$ cat src/rtl/fetch_stage_pkg.sv
// Shared fetch-stage types and constants.
// Reset PC, stall bit map, FSM encoding, IF->ID bundle, PC helpers.
package fetch_stage_pkg;

  localparam int PC_W    = 64;
  localparam int STALL_W = 6;

  localparam logic [PC_W-1:0] RESET_PC_DEF =
    64'h0000_0000_8000_0000;

  localparam int STALL_IF  = 0;
  localparam int STALL_ID  = 1;
  localparam int STALL_EX  = 2;
  localparam int STALL_MEM = 3;
  localparam int STALL_DC  = 4;
  localparam int STALL_WB  = 5;

  typedef enum logic {
    BOOT = 1'b0,
    RUN  = 1'b1
  } fetch_state_e;

  typedef struct packed {
    logic            pc_valid;
    logic [PC_W-1:0] pc;
  } if_id_t;

  function automatic logic [PC_W-1:0] word_align(
    input logic [PC_W-1:0] a
  );
    return a & ~PC_W'(3);
  endfunction

  function automatic logic [PC_W-1:0] dw_align(
    input logic [PC_W-1:0] a
  );
    return a & ~PC_W'(7);
  endfunction

  function automatic logic is_misaligned(
    input logic [PC_W-1:0] a
  );
    return (a & PC_W'(3)) != '0;
  endfunction

endpackage

$ cat src/rtl/fetch_perf_cnt.sv
// Saturating fetch and redirect performance counters.
// Ports: clk, rst, inc_fetch, inc_redirect -> fetch_cnt, redirect_cnt.
module fetch_perf_cnt #(
  parameter int CNT_W = 64
) (
  input  logic             clk,
  input  logic             rst,
  input  logic             inc_fetch,
  input  logic             inc_redirect,
  output logic [CNT_W-1:0] fetch_cnt,
  output logic [CNT_W-1:0] redirect_cnt
);

  localparam logic [CNT_W-1:0] ONE = CNT_W'(1);

  logic fetch_sat;
  logic redir_sat;

  assign fetch_sat = &fetch_cnt;
  assign redir_sat = &redirect_cnt;

  always_ff @(posedge clk or posedge rst) begin
    if (rst) begin
      fetch_cnt    <= '0;
      redirect_cnt <= '0;
    end else begin
      if (inc_fetch && !fetch_sat)
        fetch_cnt <= fetch_cnt + ONE;
      if (inc_redirect && !redir_sat)
        redirect_cnt <= redirect_cnt + ONE;
    end
  end

endmodule

$ cat src/rtl/fetch_stage.sv
// Instruction fetch stage: owns the fetch PC, drives the I-SRAM.
// Ports: clk, rst, stall, br_e/br_addr in; pc/pc_valid, sram, excp, counters out.
module fetch_stage
  import fetch_stage_pkg::*;
#(
  parameter logic [PC_W-1:0] RESET_PC = RESET_PC_DEF,
  parameter int              CNT_W    = 64
) (
  input  logic               clk,
  input  logic               rst,
  input  logic [STALL_W-1:0] stall,
  input  logic               br_e,
  input  logic [PC_W-1:0]    br_addr,
  output logic               pc_valid,
  output logic [PC_W-1:0]    pc,
  output logic               inst_sram_en,
  output logic [PC_W-1:0]    inst_sram_addr,
  output logic               excp_misalign,
  output logic [PC_W-1:0]    excp_badaddr,
  output logic [CNT_W-1:0]   fetch_cnt,
  output logic [CNT_W-1:0]   redirect_cnt
);

  fetch_state_e    state_q;
  fetch_state_e    state_d;
  logic            run;
  logic [PC_W-1:0] pc_q;
  logic [PC_W-1:0] pc_d;
  logic            take_br;
  logic            advance;
  logic            br_mis;
  logic            mis_q;
  logic [PC_W-1:0] bad_q;
  if_id_t          to_id;
  logic            unused_stall;

  // Only the IF hold bit matters here.
  assign unused_stall = ^stall[STALL_WB:STALL_ID];

  always_ff @(posedge clk or posedge rst) begin
    if (rst)
      state_q <= BOOT;
    else
      state_q <= state_d;
  end

  always_comb begin
    state_d = state_q;
    unique case (state_q)
      BOOT: state_d = RUN;
      RUN:  state_d = RUN;
    endcase
  end

  always_comb begin
    run          = (state_q == RUN);
    to_id        = '{pc_valid: run, pc: pc_q};
    pc_valid     = to_id.pc_valid;
    pc           = to_id.pc;
    inst_sram_en = run;
  end

  // Redirect wins over stall so a taken branch is never dropped.
  assign take_br = run & br_e;
  assign advance = run & ~br_e & ~stall[STALL_IF];
  assign br_mis  = take_br & is_misaligned(br_addr);

  always_comb begin
    pc_d = pc_q;
    unique case (1'b1)
      take_br: pc_d = word_align(br_addr);
      advance: pc_d = pc_q + PC_W'(4);
      default: pc_d = pc_q;
    endcase
  end

  always_ff @(posedge clk or posedge rst) begin
    if (rst)
      pc_q <= RESET_PC;
    else
      pc_q <= pc_d;
  end

  always_ff @(posedge clk or posedge rst) begin
    if (rst) begin
      mis_q <= 1'b0;
      bad_q <= '0;
    end else begin
      mis_q <= br_mis;
      if (br_mis)
        bad_q <= br_addr;
    end
  end

  // Stalls keep re-reading the same doubleword so SRAM data stays put.
  assign inst_sram_addr = dw_align(pc_q);
  assign excp_misalign  = mis_q;
  assign excp_badaddr   = bad_q;

  fetch_perf_cnt #(
    .CNT_W(CNT_W)
  ) u_perf (
    .clk         (clk),
    .rst         (rst),
    .inc_fetch   (advance),
    .inc_redirect(take_br),
    .fetch_cnt   (fetch_cnt),
    .redirect_cnt(redirect_cnt)
  );

endmodule
$ cat config.mk
export PLATFORM = asap7
export DESIGN_NAME = fetch_stage
export DESIGN_NICKNAME = d
export VERILOG_FILES = /design/src/rtl/fetch_stage_pkg.sv /design/src/rtl/fetch_perf_cnt.sv /design/src/rtl/fetch_stage.sv
export SDC_FILE = /design/constraint.sdc
export NUM_CORES = 1
export LEC_CHECK = 0
export ABC_AREA = 1
export BUFFER_PORTS_ARGS = -buffer_cell BUFx3_ASAP7_75t_R
export CAP_MARGIN = 15
export CORE_MARGIN = 2
export CORE_UTILIZATION = 52
export CORNER = TC
export DETAILED_ROUTE_END_ITERATION = 12
export PLACE_DENSITY = 0.9
export SLEW_MARGIN = 5
export SYNTH_ARGS = -nofsm -noshare
export SYNTH_HDL_FRONTEND = slang
export SYNTH_HIERARCHICAL = 1
export SYNTH_MINIMUM_KEEP_SIZE = 0
export SYNTH_SLANG_ARGS = --single-unit
$ cat constraint.sdc
# times in ps, capacitances in fF
create_clock -name clk -period 500 [get_ports clk]
set_input_delay 50 -clock clk [delete_from_list [all_inputs] [get_ports clk]]
set_output_delay 50 -clock clk [all_outputs]
set_load 2 [all_outputs]
==> impl_results.html, run 1 <==
<table>
<tr><th>Metric</th><th>Value</th></tr>
<tr><th colspan="2">GRT</th></tr>
<tr><td>Number of global-route vias before repair</td><td>21,100</td></tr>
<tr><td>Combined global-route utilization of all metal layers</td><td>12.3%</td></tr>
<tr><td>First-pass GRT wire length</td><td>11,900 microns</td></tr>
<tr><td>GRT Residual Overflow</td><td>0</td></tr>
<tr><td>Largest net degree at the start of global routing</td><td>84</td></tr>
<tr><th colspan="2">Routing</th></tr>
<tr><td>M4 Routed Length</td><td>1130 microns</td></tr>
<tr><td>Wire length on M2</td><td>2410 microns</td></tr>
<tr><td>Detail-routed via count per cell</td><td>7.04</td></tr>
<tr><td>Detailed-route wire length per cell</td><td>2.50 microns</td></tr>
<tr><td>Total wire length after detailed routing</td><td>7980 microns</td></tr>
<tr><td>Via count</td><td>22,500</td></tr>
<tr><td>Count of nets left with antenna violations after detail routing</td><td>0</td></tr>
<tr><td>Number of iterations in the first detailed-routing pass</td><td>4</td></tr>
<tr><td>Iteration-0 DRC Markers</td><td>592</td></tr>
<tr><td>Post-route DRC violation count</td><td>0</td></tr>
<tr><td>Routed wire length on M3</td><td>4120 microns</td></tr>
<tr><th colspan="2">Worst setup path</th></tr>
<tr><td>Delay of the slowest cell on the worst path</td><td>79 ps</td></tr>
<tr><td>Crit path cell chain</td><td>NOR2x2 -&gt; NAND2x1 -&gt; NOR2x2 -&gt; NAND2x2 -&gt; NOR2x2 -&gt; NAND2x2 -&gt; AND2x2 -&gt; XOR2x2</td></tr>
<tr><td>Required time reported for the critical path endpoint</td><td>571 ps</td></tr>
<tr><td>Kind of end point of the critical path</td><td>register</td></tr>
<tr><td>Crit-path max FO</td><td>26</td></tr>
<tr><td>Critical path startpoint category</td><td>register</td></tr>
<tr><td>Critical path's slowest cell</td><td>NAND2x2</td></tr>
<tr><td>Critical path arrival</td><td>495 ps</td></tr>
<tr><td>WS Path Type</td><td>register to register</td></tr>
<tr><td>Most common cell type on the critical path</td><td>NOR2x2</td></tr>
<tr><th colspan="2">Timing</th></tr>
<tr><td>Hold WS</td><td>3.32 ps</td></tr>
<tr><td>Total count of max-transition violations in the final report</td><td>0</td></tr>
<tr><td>Minimum period implied by the final worst setup slack</td><td>424 ps</td></tr>
<tr><td>Setup_tns</td><td>0 ps</td></tr>
<tr><td>Worst slew margin</td><td>31.9%</td></tr>
<tr><td>Period Utilization, post-route</td><td>84.9%</td></tr>
<tr><td>Hold Violations, Final</td><td>0</td></tr>
<tr><td>Maximum clock skew at final layout</td><td>8.74 ps</td></tr>
<tr><td>Setup repair after global routing missed its margin</td><td>no</td></tr>
<tr><td>Worst Tran Pin Value</td><td>218 ps</td></tr>
<tr><td>Number of failing setup endpoints in the final timing report</td><td>0</td></tr>
<tr><td>Max Clock Freq</td><td>2360 MHz</td></tr>
<tr><td>Setup slack after layout</td><td>75.6 ps</td></tr>
<tr><th colspan="2">Floorplanning</th></tr>
<tr><td># IOs</td><td>396</td></tr>
<tr><td>Cell row count</td><td>86</td></tr>
<tr><td>Die Area</td><td>753 sq um</td></tr>
<tr><td>Vertical extent of the die</td><td>27.4 microns</td></tr>
<tr><td>Die width</td><td>27.4 microns</td></tr>
<tr><td>Area inside the core boundary</td><td>543 sq um</td></tr>
<tr><td>Effective utilization at floorplan</td><td>52.6%</td></tr>
<tr><th colspan="2">CTS</th></tr>
<tr><td>Number of buffers inserted by post-CTS setup repair</td><td>0</td></tr>
<tr><td>CTS buffer count</td><td>17</td></tr>
<tr><td>Library cell used as clock root buffer</td><td>BUFx8</td></tr>
<tr><td>Buffers from clock root to sink, at most</td><td>3</td></tr>
<tr><td>CTS tree</td><td>built</td></tr>
<tr><td>CTS sink count</td><td>256</td></tr>
<tr><td>Clock input transition at the sequential cells of the worst setup and hold paths</td><td>16 ps</td></tr>
<tr><td>Number of resized instances in the post-cts repair step</td><td>0</td></tr>
<tr><td>Number of H-tree branching levels</td><td>1</td></tr>
<tr><td># hold bufs at CTS</td><td>101</td></tr>
<tr><td>Insertion delay of the later-clocked pin in the worst-skew pair</td><td>90 ps</td></tr>
<tr><th colspan="2">Placement</th></tr>
<tr><td>Setup slack after placement</td><td>66.4 ps</td></tr>
<tr><td>Global placement routability congestion</td><td>0.617</td></tr>
<tr><td>Count of input and output buffers</td><td>385</td></tr>
<tr><td>Estimated wirelength of the detail-placed design</td><td>6370 microns</td></tr>
<tr><th colspan="2">Synthesis</th></tr>
<tr><td>Fraction of synthesis flops using an asynchronous set or reset pin</td><td>100%</td></tr>
<tr><td>Ys Warns</td><td>33</td></tr>
<tr><td>Netlist Area Pre-Place</td><td>286 sq um</td></tr>
<tr><td>Top area cells in the synthesized netlist</td><td>DFFASRHQNx1 34%, NOR2x1 14%, NAND2x1 13%</td></tr>
<tr><td>Post-synthesis cell count</td><td>2,355</td></tr>
<tr><td>Share of Yosys cell area claimed by the top area cell type</td><td>34.0%</td></tr>
<tr><td>Top_reg_cell synth</td><td>DFFASRHQNx1</td></tr>
<tr><td>Yosys reg bits</td><td>256</td></tr>
<tr><td>Count of different cell masters after synthesis</td><td>32</td></tr>
<tr><td>Top cell type by total area after synthesis</td><td>DFFASRHQNx1</td></tr>
<tr><td>Proportion of synthesized chip area in sequential cells</td><td>34.0%</td></tr>
<tr><td>Mean Syn Cell Area</td><td>0.121 sq um</td></tr>
<tr><th colspan="2">Power and ir drop</th></tr>
<tr><td>Pleak</td><td>254 nW</td></tr>
<tr><td>Power density normalized to cell area</td><td>5700 nW/um^2</td></tr>
<tr><td>Maximum resistive drop on vdd</td><td>2600 uV</td></tr>
<tr><td>Design Power</td><td>0.00195 W</td></tr>
<tr><th colspan="2">Layout</th></tr>
<tr><td>Net count reported at finish</td><td>3,084</td></tr>
<tr><td>Area added between synthesis and finish</td><td>19.8%</td></tr>
<tr><td>Share of final-layout standard cells stronger than drive strength 1</td><td>26.8%</td></tr>
<tr><td>Total inserted antenna cells</td><td>0</td></tr>
<tr><th colspan="2">Flow run</th></tr>
<tr><td>Max-Cap Viols</td><td>0</td></tr>
<tr><th colspan="2">Min path</th></tr>
<tr><td>Worst hold path type</td><td>input port to register</td></tr>
<tr><th colspan="2">Run status</th></tr>
<tr><td>Outcome</td><td>completed</td></tr>
</table>
metal layers:
metal  up-vias  GRT usage (%)
M2       12100           25.0
M1        8169              -
M6           4              0
M5           4           2.72
M3        1896           27.0
M4         303           4.82
M7           -              0
worst max-delay path, delay by kind of cell (launching register included):
kind | cells | cell delay [ps]
flip-flops | 1 | 75
AND/OR/NAND/NOR | 7 | 286
XOR/XNOR | 1 | 24
metrics by stage:
stage                     util (%)  std cells  cell area [sq um]
final                         63.0       3193                342
after global routing          63.0       3193                342
after CTS                     62.9       3189                342
after detailed placement      60.4       3059                328
after global placement        60.4       3059                328
after floorplan                  -       2614                297
layout by cell type (no fill, tap or decap), types with 6 or more instances in the layout:
cell | synthesis | layout
BUFx16f | 0 | 14
NAND2x2 | 10 | 10
TIEHIx1 | 2 | 257
NAND2x1 | 437 | 437
AOI22x1 | 6 | 6
NOR2x1 | 453 | 453
DFFASRHQNx1 | 256 | 256
AOI211x1 | 6 | 6
AOI21x1 | 85 | 85
BUFx3 | 18 | 396
BUFx6f | 3 | 6
NOR2x2 | 15 | 15
OA21x2 | 18 | 18
AO32x1 | 6 | 6
AND3x1 | 24 | 24
AND2x2 | 122 | 122
OR3x1 | 8 | 8
OAI21x1 | 131 | 131
NAND3x1 | 44 | 44
INVx1 | 342 | 339
AO21x1 | 112 | 111
INVx2 | 9 | 10
BUFx2 | 107 | 108
NOR3x1 | 29 | 29
OAI22x1 | 7 | 7
XOR2x2 | 87 | 87
BUFx8 | 0 | 8
cell type report:
| cell class | count | area (sq um) |
|---|---|---|
| flip-flops and latches | 256 | 97.0 |
| repair buffers | 509 | 43.6 |
| clock inverters | 3 | 0.321 |
| inverters | 351 | 15.6 |
| tie cells | 262 | 11.5 |
| clock buffers | 26 | 6.31 |
| well taps | 172 | 5.02 |
| fillers | 2643 | 201 |
| multi-input cells | 1614 | 163 |
power breakdown:
group / switching [W] / total, W / internal [W]
Combinational: 0.000433 / 0.000761 / 0.000328
Sequential: 0.000103 / 0.000700 / 0.000596
Clock: 0.000226 / 0.000490 / 0.000264
Total: 0.000762 / 0.00195 / 0.00119
path summary, 6_finish.rpt:
path                                               startpoint                                  to  slack [ps]  cells past startpoint
min reg2reg                  u_perf/fetch_cnt[13]$_DFFE_PP0P_    u_perf/fetch_cnt[13]$_DFFE_PP0P_          61                      1
max in group asynchronous                                 rst    u_perf/fetch_cnt[59]$_DFFE_PP0P_         336                      6
max reg2reg                u_perf/redirect_cnt[1]$_DFFE_PP0P_  u_perf/redirect_cnt[3]$_DFFE_PP0P_          76                      8
max                        u_perf/redirect_cnt[1]$_DFFE_PP0P_  u_perf/redirect_cnt[3]$_DFFE_PP0P_          76                      8
min                                                br_addr[3]                   pc[3]$_DFFE_PP0P_           3                      4
min in group asynchronous                                 rst        excp_badaddr[35]$_DFFE_PP0P_          13                      4
synth_stat cells, types with 2 or more instances:
cell type	count
BUFx2	107
INVx2	9
NAND2x2	10
NOR2x1	453
TIEHIx1	2
OAI21x1	131
DFFASRHQNx1	256
AOI211x1	6
OR3x1	8
OA211x2	3
BUFx3	18
OR2x2	2
AO21x1	112
AO22x1	5
AOI22x1	6
NOR3x1	29
INVx1	342
AOI21x1	85
AND3x1	24
AND2x2	122
BUFx4f	3
NOR2x2	15
NAND3x1	44
NAND2x1	437
OAI22x1	7
BUFx6f	3
AND4x1	3
AO32x1	6
XOR2x2	87
OA21x2	18
logic make-up (layout without fill, tap and decap cells):
logic type      Yosys count  after routing  share of synthesized area (%)
buf+inv                 482            889                           8.98
xor+xnor                 87             87                           4.89
other cells               3            262                         0.0460
compound gates          380            380                           14.6
flops                   256            256                           34.0
simple gates           1147           1147                           37.5
state kept, by name, summed over array words and instances (netlist names):
name	cells
excp_badaddr	64
excp_misalign	1
inst_sram_en	1
pc	62
u_perf/fetch_cnt	64
u_perf/redirect_cnt	64
No activity file was read; power rests on OpenSTA's default activity.
==> inputs of run 2 (changes only) <==
==> constraint.sdc (replaced) <==
# times in ps, capacitances in fF
create_clock -name clk -period 390 [get_ports clk]
set_input_delay 39 -clock clk [delete_from_list [all_inputs] [get_ports clk]]
set_output_delay 39 -clock clk [all_outputs]
set_load 2 [all_outputs]
==> run 2 against run 1 <==
  * Combinational power increased by 31%
  * Critical path depth rose by 1
  * Sequential cell count unchanged
  * Design area up 0.88%
  * Maximum frequency rose by 11%
  * Total power rose by 28%
  * Count of clock-buffer cells in the layout decreased by 2
  * Core utilization up 0.56 points
  * Critical endpoint is now u_perf/redirect_cnt[25]$_DFFE_PP0P_
  * Largest cell class unchanged
==> impl_results.html, run 2 (synthesis results as in run 1) <==
<table>
<tr><th>Metric</th><th>Value</th></tr>
<tr><th colspan="2">CTS</th></tr>
<tr><td>Number of H-tree branching levels</td><td>1</td></tr>
<tr><td>CTS buffer count</td><td>17</td></tr>
<tr><td>CTS tree</td><td>built</td></tr>
<tr><td>Buffers from clock root to sink, at most</td><td>3</td></tr>
<tr><td>Insertion delay of the later-clocked pin in the worst-skew pair</td><td>89 ps</td></tr>
<tr><td>CTS sink count</td><td>256</td></tr>
<tr><td>Clock input transition at the sequential cells of the worst setup and hold paths</td><td>17 ps</td></tr>
<tr><td>Library cell used as clock root buffer</td><td>BUFx8</td></tr>
<tr><th colspan="2">Worst setup path</th></tr>
<tr><td>Cell family with the largest share of critical-path delay</td><td>simple AND/OR/NAND/NOR gates</td></tr>
<tr><td>Number of buffers and inverters on the critical path</td><td>1</td></tr>
<tr><td>Required time reported for the critical path endpoint</td><td>457 ps</td></tr>
<tr><td>Critical path's slowest cell</td><td>DFFASRHQNx1</td></tr>
<tr><td>Flop2flop setup slack</td><td>8 ps</td></tr>
<tr><td>Crit. path cell count</td><td>9</td></tr>
<tr><td>Launch point of the worst reg-to-reg path</td><td>u_perf/redirect_cnt[1]$_DFFE_PP0P_</td></tr>
<tr><td>Crit-path max FO</td><td>13</td></tr>
<tr><td>Endpoint of the worst-slack reg-to-reg timing path</td><td>u_perf/redirect_cnt[25]$_DFFE_PP0P_</td></tr>
<tr><td>Critical path startpoint category</td><td>register</td></tr>
<tr><td>Number of cell instances on the worst register-to-register path</td><td>9</td></tr>
<tr><td>Worst setup path startpoint</td><td>u_perf/redirect_cnt[1]$_DFFE_PP0P_</td></tr>
<tr><td>Crit path cell chain</td><td>NOR2x2 -&gt; NAND2x1 -&gt; NOR2x2 -&gt; NAND2x2 -&gt; NOR2x2 -&gt; NAND2x2 -&gt; BUFx6f -&gt; NAND2x1 -&gt; XOR2x2</td></tr>
<tr><td>Most common cell type on the critical path</td><td>NOR2x2</td></tr>
<tr><td>Delay of the slowest cell on the worst path</td><td>74 ps</td></tr>
<tr><td>Kind of end point of the critical path</td><td>register</td></tr>
<tr><td>WS Path Type</td><td>register to register</td></tr>
<tr><td>Critical path arrival</td><td>449 ps</td></tr>
<tr><th colspan="2">GRT</th></tr>
<tr><td>Number of global-route vias before repair</td><td>21,400</td></tr>
<tr><td>First-pass GRT wire length</td><td>12,100 microns</td></tr>
<tr><td>Largest net degree at the start of global routing</td><td>84</td></tr>
<tr><td>Combined global-route utilization of all metal layers</td><td>12.4%</td></tr>
<tr><td>GRT Residual Overflow</td><td>0</td></tr>
<tr><th colspan="2">Power and ir drop</th></tr>
<tr><td>Clock network fraction of total power</td><td>24.5%</td></tr>
<tr><td>Proportion of power drawn by flip-flops and latches</td><td>35.6%</td></tr>
<tr><td>Maximum resistive drop on vdd</td><td>3300 uV</td></tr>
<tr><td>Power density normalized to cell area</td><td>7240 nW/um^2</td></tr>
<tr><td>Pleak</td><td>260 nW</td></tr>
<tr><td>Combinational Power Share</td><td>39.9%</td></tr>
<tr><td>Proportion of total power due to net switching</td><td>39.3%</td></tr>
<tr><td>Internal power of the cells</td><td>0.00152 W</td></tr>
<tr><td>Design Power</td><td>0.00250 W</td></tr>
<tr><td>Reported net switching power</td><td>0.000982 W</td></tr>
<tr><th colspan="2">Timing</th></tr>
<tr><td>Hold Violations, Final</td><td>0</td></tr>
<tr><td>Worst Tran Pin Value</td><td>151 ps</td></tr>
<tr><td>Max Clock Freq</td><td>2620 MHz</td></tr>
<tr><td>Minimum period implied by the final worst setup slack</td><td>382 ps</td></tr>
<tr><td>Setup_tns</td><td>0 ps</td></tr>
<tr><td>Number of failing setup endpoints in the final timing report</td><td>0</td></tr>
<tr><td>Maximum clock skew at final layout</td><td>10.1 ps</td></tr>
<tr><td>Hold WS</td><td>3.50 ps</td></tr>
<tr><td>Total count of max-transition violations in the final report</td><td>0</td></tr>
<tr><td>Setup repair after global routing missed its margin</td><td>no</td></tr>
<tr><td>Worst slew margin</td><td>52.7%</td></tr>
<tr><td>Period Utilization, post-route</td><td>97.9%</td></tr>
<tr><th colspan="2">Layout</th></tr>
<tr><td>Final core utilization</td><td>63.6%</td></tr>
<tr><td>Share of final-layout standard cells stronger than drive strength 1</td><td>27.6%</td></tr>
<tr><td>Layout fillers</td><td>2,564</td></tr>
<tr><td>Most common library cell in the layout ignoring fill and taps</td><td>NOR2x1</td></tr>
<tr><td>Register cell area after layout</td><td>97.0 sq um</td></tr>
<tr><td>Multi-input gate area in the final layout</td><td>163 sq um</td></tr>
<tr><td>Area added between synthesis and finish</td><td>20.8%</td></tr>
<tr><td>Most frequent cells in the layout</td><td>451 x NOR2x1, 437 x NAND2x1, 414 x BUFx3, 338 x INVx1, 257 x TIEHIx1</td></tr>
<tr><td>Total inserted antenna cells</td><td>0</td></tr>
<tr><td>Net count reported at finish</td><td>3,117</td></tr>
<tr><th colspan="2">Placement</th></tr>
<tr><td>Global placement routability congestion</td><td>0.611</td></tr>
<tr><td>Estimated wirelength of the detail-placed design</td><td>6460 microns</td></tr>
<tr><td>Count of input and output buffers</td><td>385</td></tr>
<tr><th colspan="2">Flow run</th></tr>
<tr><td>Max-Cap Viols</td><td>0</td></tr>
<tr><th colspan="2">Routing</th></tr>
<tr><td>Total wire length after detailed routing</td><td>8030 microns</td></tr>
<tr><td>Number of iterations in the first detailed-routing pass</td><td>4</td></tr>
<tr><td>Detailed-route wire length per cell</td><td>2.49 microns</td></tr>
<tr><td>Count of nets left with antenna violations after detail routing</td><td>0</td></tr>
<tr><td>Routed wire length on M3</td><td>4130 microns</td></tr>
<tr><td>M4 Routed Length</td><td>1170 microns</td></tr>
<tr><td>Wire length on M2</td><td>2400 microns</td></tr>
<tr><td>Detail-routed via count per cell</td><td>7.05</td></tr>
<tr><td>Via count</td><td>22,700</td></tr>
<tr><td>Iteration-0 DRC Markers</td><td>548</td></tr>
<tr><td>Post-route DRC violation count</td><td>0</td></tr>
<tr><th colspan="2">Floorplanning</th></tr>
<tr><td>Die width</td><td>27.4 microns</td></tr>
<tr><td>Area inside the core boundary</td><td>543 sq um</td></tr>
<tr><td>Cell row count</td><td>86</td></tr>
<tr><td># IOs</td><td>396</td></tr>
<tr><td>Die Area</td><td>753 sq um</td></tr>
<tr><td>Effective utilization at floorplan</td><td>52.6%</td></tr>
<tr><td>Vertical extent of the die</td><td>27.4 microns</td></tr>
<tr><th colspan="2">Min path</th></tr>
<tr><td>Worst hold path type</td><td>input port to async pin</td></tr>
<tr><th colspan="2">Run status</th></tr>
<tr><td>Outcome</td><td>completed</td></tr>
</table>
==> run 2: cell count changes in the layout (fill, tap and decap cells not counted), sizes merged <==
cell	previous run	this run
INV	354	355
BUF	535	566
==> run 2: layout make-up <==
type                    instances  share of cell area [%]
inverters                     351                    4.52
repair buffers                542                    13.6
clock inverters                 4                  0.0930
clock buffers                  24                    1.74
multi-input cells            1614                    47.2
well taps                     172                    1.45
flip-flops and latches        256                    28.1
tie cells                     262                    3.32
==> run 2: power by group through the flow <==
stage          Sequential [W]  Clock (W)  Combinational [W]
5_1_grt              0.000895   0.000639            0.00104
3_5_place_dp         0.000902          0           0.000973
6_report             0.000889   0.000613           0.000997
3_3_place_gp         0.000898          0           0.000961
2_1_floorplan        0.000888          0           0.000678
4_1_cts              0.000888   0.000613           0.000997
==> run 2: worst register-to-register path: cells and delay by family, from the launching register on <==
family / cells / stage delay (ps)
xor+xnor: 1 / 35
buf+inv: 1 / 36
flops: 1 / 74
simple gates: 7 / 220
==> run 2: per-stage QoR <==
step,cell area (sq um),cells,worst slack [ps]
after floorplan,297,2614,1.90
after global placement,330,3084,24.8
after detailed placement,330,3084,17.0
after CTS,345,3223,9.77
after global routing,345,3225,1.41
final,345,3225,8.22
==> run 2: worst max-delay path by stage <==
stage	endpoint
floorplan	u_perf/fetch_cnt[52]$_DFFE_PP0P_
global placement	u_perf/fetch_cnt[31]$_DFFE_PP0P_
detailed placement	u_perf/redirect_cnt[25]$_DFFE_PP0P_
CTS	u_perf/fetch_cnt[31]$_DFFE_PP0P_
global route	u_perf/redirect_cnt[25]$_DFFE_PP0P_
finish	u_perf/redirect_cnt[25]$_DFFE_PP0P_
==> run 2: timing repair <==
| action | CTS | global route |
|---|---|---|
| setup buffers | 0 | 2 |
| endpoints found under the hold margin | 183 | 0 |
| setup endpoints to repair | 0 | 17 |
| resized for setup | 0 | 2 |
| hold buffers | 111 | 0 |
==> run 2: per-layer routing <==
| metal | global-route usage [%] | vias to the layer above |
|---|---|---|
| M1 | - | 8234 |
| M2 | 25.3 | 12200 |
| M3 | 27.3 | 2030 |
| M4 | 4.60 | 281 |
| M5 | 2.96 | 2 |
| M6 | 0 | 0 |
| M7 | 0 | - |
==> inputs of run 3 (changes only) <==
--- a/config.mk
+++ b/config.mk
@@ -16,6 +16,4 @@
 export SLEW_MARGIN = 5
 export SYNTH_ARGS = -nofsm -noshare
 export SYNTH_HDL_FRONTEND = slang
-export SYNTH_HIERARCHICAL = 1
-export SYNTH_MINIMUM_KEEP_SIZE = 0
 export SYNTH_SLANG_ARGS = --single-unit
==> run 3 against run 2 <==
  * Sequential cell count stayed put
  * Die area decreased by 4.0%
  * Synthesized area fell by 4.7%
  * Critical path depth unchanged
  * Design area down 3.7%
  * Setup slack better by 1.8 ps
  * Sequential share of layout area grew 1.1 points
  * Core utilization up 0.73 points
  * Final cell count shrank 4.2%
==> impl_results.html, run 3 <==
<table>
<tr><th>Metric</th><th>Value</th></tr>
<tr><th colspan="2">Worst setup path</th></tr>
<tr><td>WS Path Type</td><td>register to register</td></tr>
<tr><td>Crit path cell chain</td><td>NOR2x2 -&gt; NAND2x2 -&gt; NOR2x1 -&gt; NAND2x2 -&gt; NOR2x1 -&gt; AOI21x1 -&gt; BUFx4 -&gt; NAND2x1 -&gt; XOR2x2</td></tr>
<tr><td>Number of cell instances on the worst register-to-register path</td><td>9</td></tr>
<tr><td>Cell family with the largest share of critical-path delay</td><td>simple AND/OR/NAND/NOR gates</td></tr>
<tr><td>Required time reported for the critical path endpoint</td><td>456 ps</td></tr>
<tr><td>Number of buffers and inverters on the critical path</td><td>1</td></tr>
<tr><td>Critical path arrival</td><td>446 ps</td></tr>
<tr><td>Launch point of the worst reg-to-reg path</td><td>u_perf.fetch_cnt[1]$_DFFE_PP0P_</td></tr>
<tr><td>Kind of end point of the critical path</td><td>register</td></tr>
<tr><td>Delay of the slowest cell on the worst path</td><td>77 ps</td></tr>
<tr><td>Critical path startpoint category</td><td>register</td></tr>
<tr><td>Critical path's slowest cell</td><td>DFFASRHQNx1</td></tr>
<tr><td>Flop2flop setup slack</td><td>10 ps</td></tr>
<tr><td>Crit-path max FO</td><td>21</td></tr>
<tr><td>Endpoint of the worst-slack reg-to-reg timing path</td><td>u_perf.fetch_cnt[39]$_DFFE_PP0P_</td></tr>
<tr><th colspan="2">CTS</th></tr>
<tr><td>CTS tree</td><td>built</td></tr>
<tr><td>Clock input transition at the sequential cells of the worst setup and hold paths</td><td>22 ps</td></tr>
<tr><td>Insertion delay of the later-clocked pin in the worst-skew pair</td><td>89 ps</td></tr>
<tr><td>CTS sink count</td><td>256</td></tr>
<tr><td>CTS buffer count</td><td>17</td></tr>
<tr><td>Library cell used as clock root buffer</td><td>BUFx8</td></tr>
<tr><td>Number of H-tree branching levels</td><td>1</td></tr>
<tr><td>Buffers from clock root to sink, at most</td><td>3</td></tr>
<tr><th colspan="2">Timing</th></tr>
<tr><td>Number of failing setup endpoints in the final timing report</td><td>0</td></tr>
<tr><td>Worst Tran Pin Value</td><td>187 ps</td></tr>
<tr><td>Setup_tns</td><td>0 ps</td></tr>
<tr><td>Period Utilization, post-route</td><td>97.4%</td></tr>
<tr><td>Max Clock Freq</td><td>2630 MHz</td></tr>
<tr><td>Minimum period implied by the final worst setup slack</td><td>380 ps</td></tr>
<tr><td>Hold Violations, Final</td><td>0</td></tr>
<tr><td>Hold WS</td><td>3.13 ps</td></tr>
<tr><td>Total count of max-transition violations in the final report</td><td>0</td></tr>
<tr><td>Worst slew margin</td><td>41.7%</td></tr>
<tr><td>Maximum clock skew at final layout</td><td>10.5 ps</td></tr>
<tr><td>Setup repair after global routing missed its margin</td><td>no</td></tr>
<tr><th colspan="2">Min path</th></tr>
<tr><td>Worst hold path type</td><td>input port to register</td></tr>
<tr><td>Min-Delay Startpoint</td><td>br_addr[15]</td></tr>
<tr><td>Number of cells traversed by the worst hold path</td><td>5</td></tr>
<tr><td>Hold Path Sink</td><td>pc[15]$_DFFE_PP0P_</td></tr>
<tr><th colspan="2">Layout</th></tr>
<tr><td>Most common library cell in the layout ignoring fill and taps</td><td>NAND2x1</td></tr>
<tr><td>Most frequent cells in the layout</td><td>428 x NAND2x1, 410 x BUFx3, 398 x NOR2x1, 319 x INVx1, 257 x TIEHIx1</td></tr>
<tr><td>Area added between synthesis and finish</td><td>22.1%</td></tr>
<tr><td>Net count reported at finish</td><td>2,984</td></tr>
<tr><td>Final core utilization</td><td>64.3%</td></tr>
<tr><td>Area of all placed cells without fillers</td><td>332 sq um</td></tr>
<tr><td>Share of final-layout standard cells stronger than drive strength 1</td><td>28.8%</td></tr>
<tr><td>Total inserted antenna cells</td><td>0</td></tr>
<tr><th colspan="2">Routing</th></tr>
<tr><td>Total wire length after detailed routing</td><td>7330 microns</td></tr>
<tr><td>Number of iterations in the first detailed-routing pass</td><td>4</td></tr>
<tr><td>Post-route DRC violation count</td><td>0</td></tr>
<tr><td>Detail-routed via count per cell</td><td>6.90</td></tr>
<tr><td>Count of nets left with antenna violations after detail routing</td><td>0</td></tr>
<tr><td>Via count</td><td>21,300</td></tr>
<tr><td>Detailed-route wire length per cell</td><td>2.37 microns</td></tr>
<tr><td>Iteration-0 DRC Markers</td><td>392</td></tr>
<tr><th colspan="2">Floorplanning</th></tr>
<tr><td>Die Area</td><td>722 sq um</td></tr>
<tr><td>Area inside the core boundary</td><td>517 sq um</td></tr>
<tr><td>Effective utilization at floorplan</td><td>52.7%</td></tr>
<tr><td>Vertical extent of the die</td><td>26.9 microns</td></tr>
<tr><td># IOs</td><td>396</td></tr>
<tr><td>Die width</td><td>26.9 microns</td></tr>
<tr><td>Cell row count</td><td>84</td></tr>
<tr><th colspan="2">Synthesis</th></tr>
<tr><td>Netlist Area Pre-Place</td><td>272 sq um</td></tr>
<tr><td>Ys Warns</td><td>1</td></tr>
<tr><td>Top cell type by total area after synthesis</td><td>DFFASRHQNx1</td></tr>
<tr><td>Post-synthesis cell count</td><td>2,212</td></tr>
<tr><td>Share of Yosys cell area claimed by the top area cell type</td><td>35.7%</td></tr>
<tr><td>Library cell with the highest instance count after synthesis</td><td>NAND2x1</td></tr>
<tr><td>Most common library cells after synthesis</td><td>428 x NAND2x1, 398 x NOR2x1, 324 x INVx1</td></tr>
<tr><td>Top area cells in the synthesized netlist</td><td>DFFASRHQNx1 36%, NAND2x1 14%, NOR2x1 13%</td></tr>
<tr><td>Count of different cell masters after synthesis</td><td>35</td></tr>
<tr><td>Proportion of synthesized chip area in sequential cells</td><td>35.7%</td></tr>
<tr><td>Yosys reg bits</td><td>256</td></tr>
<tr><td>Fraction of synthesis flops using an asynchronous set or reset pin</td><td>100%</td></tr>
<tr><td>Mean Syn Cell Area</td><td>0.123 sq um</td></tr>
<tr><td>Top_reg_cell synth</td><td>DFFASRHQNx1</td></tr>
<tr><th colspan="2">Placement</th></tr>
<tr><td>Placed cell area</td><td>317 sq um</td></tr>
<tr><td>Count of input and output buffers</td><td>385</td></tr>
<tr><td>Global placement routability congestion</td><td>0.627</td></tr>
<tr><td>Estimated wirelength of the detail-placed design</td><td>5840 microns</td></tr>
<tr><th colspan="2">Power and ir drop</th></tr>
<tr><td>Power density normalized to cell area</td><td>8190 nW/um^2</td></tr>
<tr><td>Proportion of total power due to net switching</td><td>39.1%</td></tr>
<tr><td>Maximum resistive drop on vdd</td><td>3590 uV</td></tr>
<tr><td>Internal power of the cells</td><td>0.00166 W</td></tr>
<tr><td>Design Power</td><td>0.00272 W</td></tr>
<tr><td>Pleak</td><td>250 nW</td></tr>
<tr><td>Reported net switching power</td><td>0.00107 W</td></tr>
<tr><td>Combinational Power Share</td><td>41.2%</td></tr>
<tr><td>Clock network fraction of total power</td><td>22.7%</td></tr>
<tr><td>Proportion of power drawn by flip-flops and latches</td><td>36.1%</td></tr>
<tr><th colspan="2">GRT</th></tr>
<tr><td>Largest net degree at the start of global routing</td><td>105</td></tr>
<tr><td>GRT Residual Overflow</td><td>0</td></tr>
<tr><td>Number of global-route vias before repair</td><td>19,800</td></tr>
<tr><td>Combined global-route utilization of all metal layers</td><td>11.8%</td></tr>
<tr><td>First-pass GRT wire length</td><td>11,100 microns</td></tr>
<tr><th colspan="2">Run status</th></tr>
<tr><td>Outcome</td><td>completed</td></tr>
<tr><th colspan="2">Flow run</th></tr>
<tr><td>Max-Cap Viols</td><td>0</td></tr>
</table>
run 3: cell count changes after synthesis, moves of 13 or more:
| cell | delta |
|---|---|
| INVx1 | -18 |
| NOR2x1 | -55 |
| AOI21x1 | -24 |
| NOR3x1 | -17 |
| AND2x2 | -16 |
| XOR2x2 | +27 |
| NAND3x1 | -13 |
run 3: per-stage QoR:
step / instances / setup WS [ps]
after floorplan: 2472 / 24.4
after global placement: 2936 / 29.8
final: 3088 / 10.0
after detailed placement: 2936 / 21.0
after global routing: 3088 / 1.26
after CTS: 3088 / 10.4
run 3: layout make-up:
cell class / instances / area (sq um)
tie: 262 / 11.5
fill: 2438 / 185
clock inverter: 3 / 0.525
tap: 168 / 4.90
multi-input combinational: 1504 / 151
sequential: 256 / 97.0
inverter: 326 / 14.5
clock buffer: 25 / 6.09
timing repair buffer: 544 / 46.4
run 3: metal layers:
layer / global-route usage (%) / vias up / wire length [microns]
M7: 0 / - / 0
M6: 0 / 0 / 0
M5: 2.45 / 0 / 254
M4: 3.90 / 271 / 956
M3: 25.8 / 1656 / 3770
M2: 25.1 / 11600 / 2350
M1: - / 7817 / -
run 3: timing repair:
item,4_1_cts,5_1_grt
hold endpoints to repair,225,0
setup buffers,0,0
hold buffers,124,0
endpoints found under the setup margin,0,1
resized for setup,0,1
run 3: logic make-up after synthesis:
kind of cell,after synthesis,synth area share [%]
xor+xnor,114,6.72
other cells,2,0.0321
buf+inv,450,8.71
compound gates,358,14.4
flops,256,35.7
simple gates,1032,34.5
run 3: how the worst max path moves through the flow:
stage                                                   to                       startpoint  cells after the start
after floorplan                         pc[31]$_DFFE_PP1P_                              rst                      1
after global placement    u_perf.fetch_cnt[39]$_DFFE_PP0P_  u_perf.fetch_cnt[3]$_DFFE_PP0P_                      9
after detailed placement  u_perf.fetch_cnt[39]$_DFFE_PP0P_  u_perf.fetch_cnt[1]$_DFFE_PP0P_                      9
after CTS                 u_perf.fetch_cnt[39]$_DFFE_PP0P_  u_perf.fetch_cnt[1]$_DFFE_PP0P_                      9
after global routing      u_perf.fetch_cnt[39]$_DFFE_PP0P_  u_perf.fetch_cnt[1]$_DFFE_PP0P_                      9
final                     u_perf.fetch_cnt[39]$_DFFE_PP0P_  u_perf.fetch_cnt[1]$_DFFE_PP0P_                      9
run 3: power by group through the flow:
stage	Clock, W	Combinational [W]	Sequential, W
2_1_floorplan	0	0.000765	0.000980
3_3_place_gp	0	0.00108	0.000990
3_5_place_dp	0	0.00110	0.000995
4_1_cts	0.000620	0.00112	0.000982
5_1_grt	0.000644	0.00117	0.000992
6_report	0.000618	0.00112	0.000983
run 3: worst min-delay path, delay by kind of cell:
kind                   cells  cell delay [ps]
buffers and inverters      3               41
AO/OA/AOI/OAI              2               28
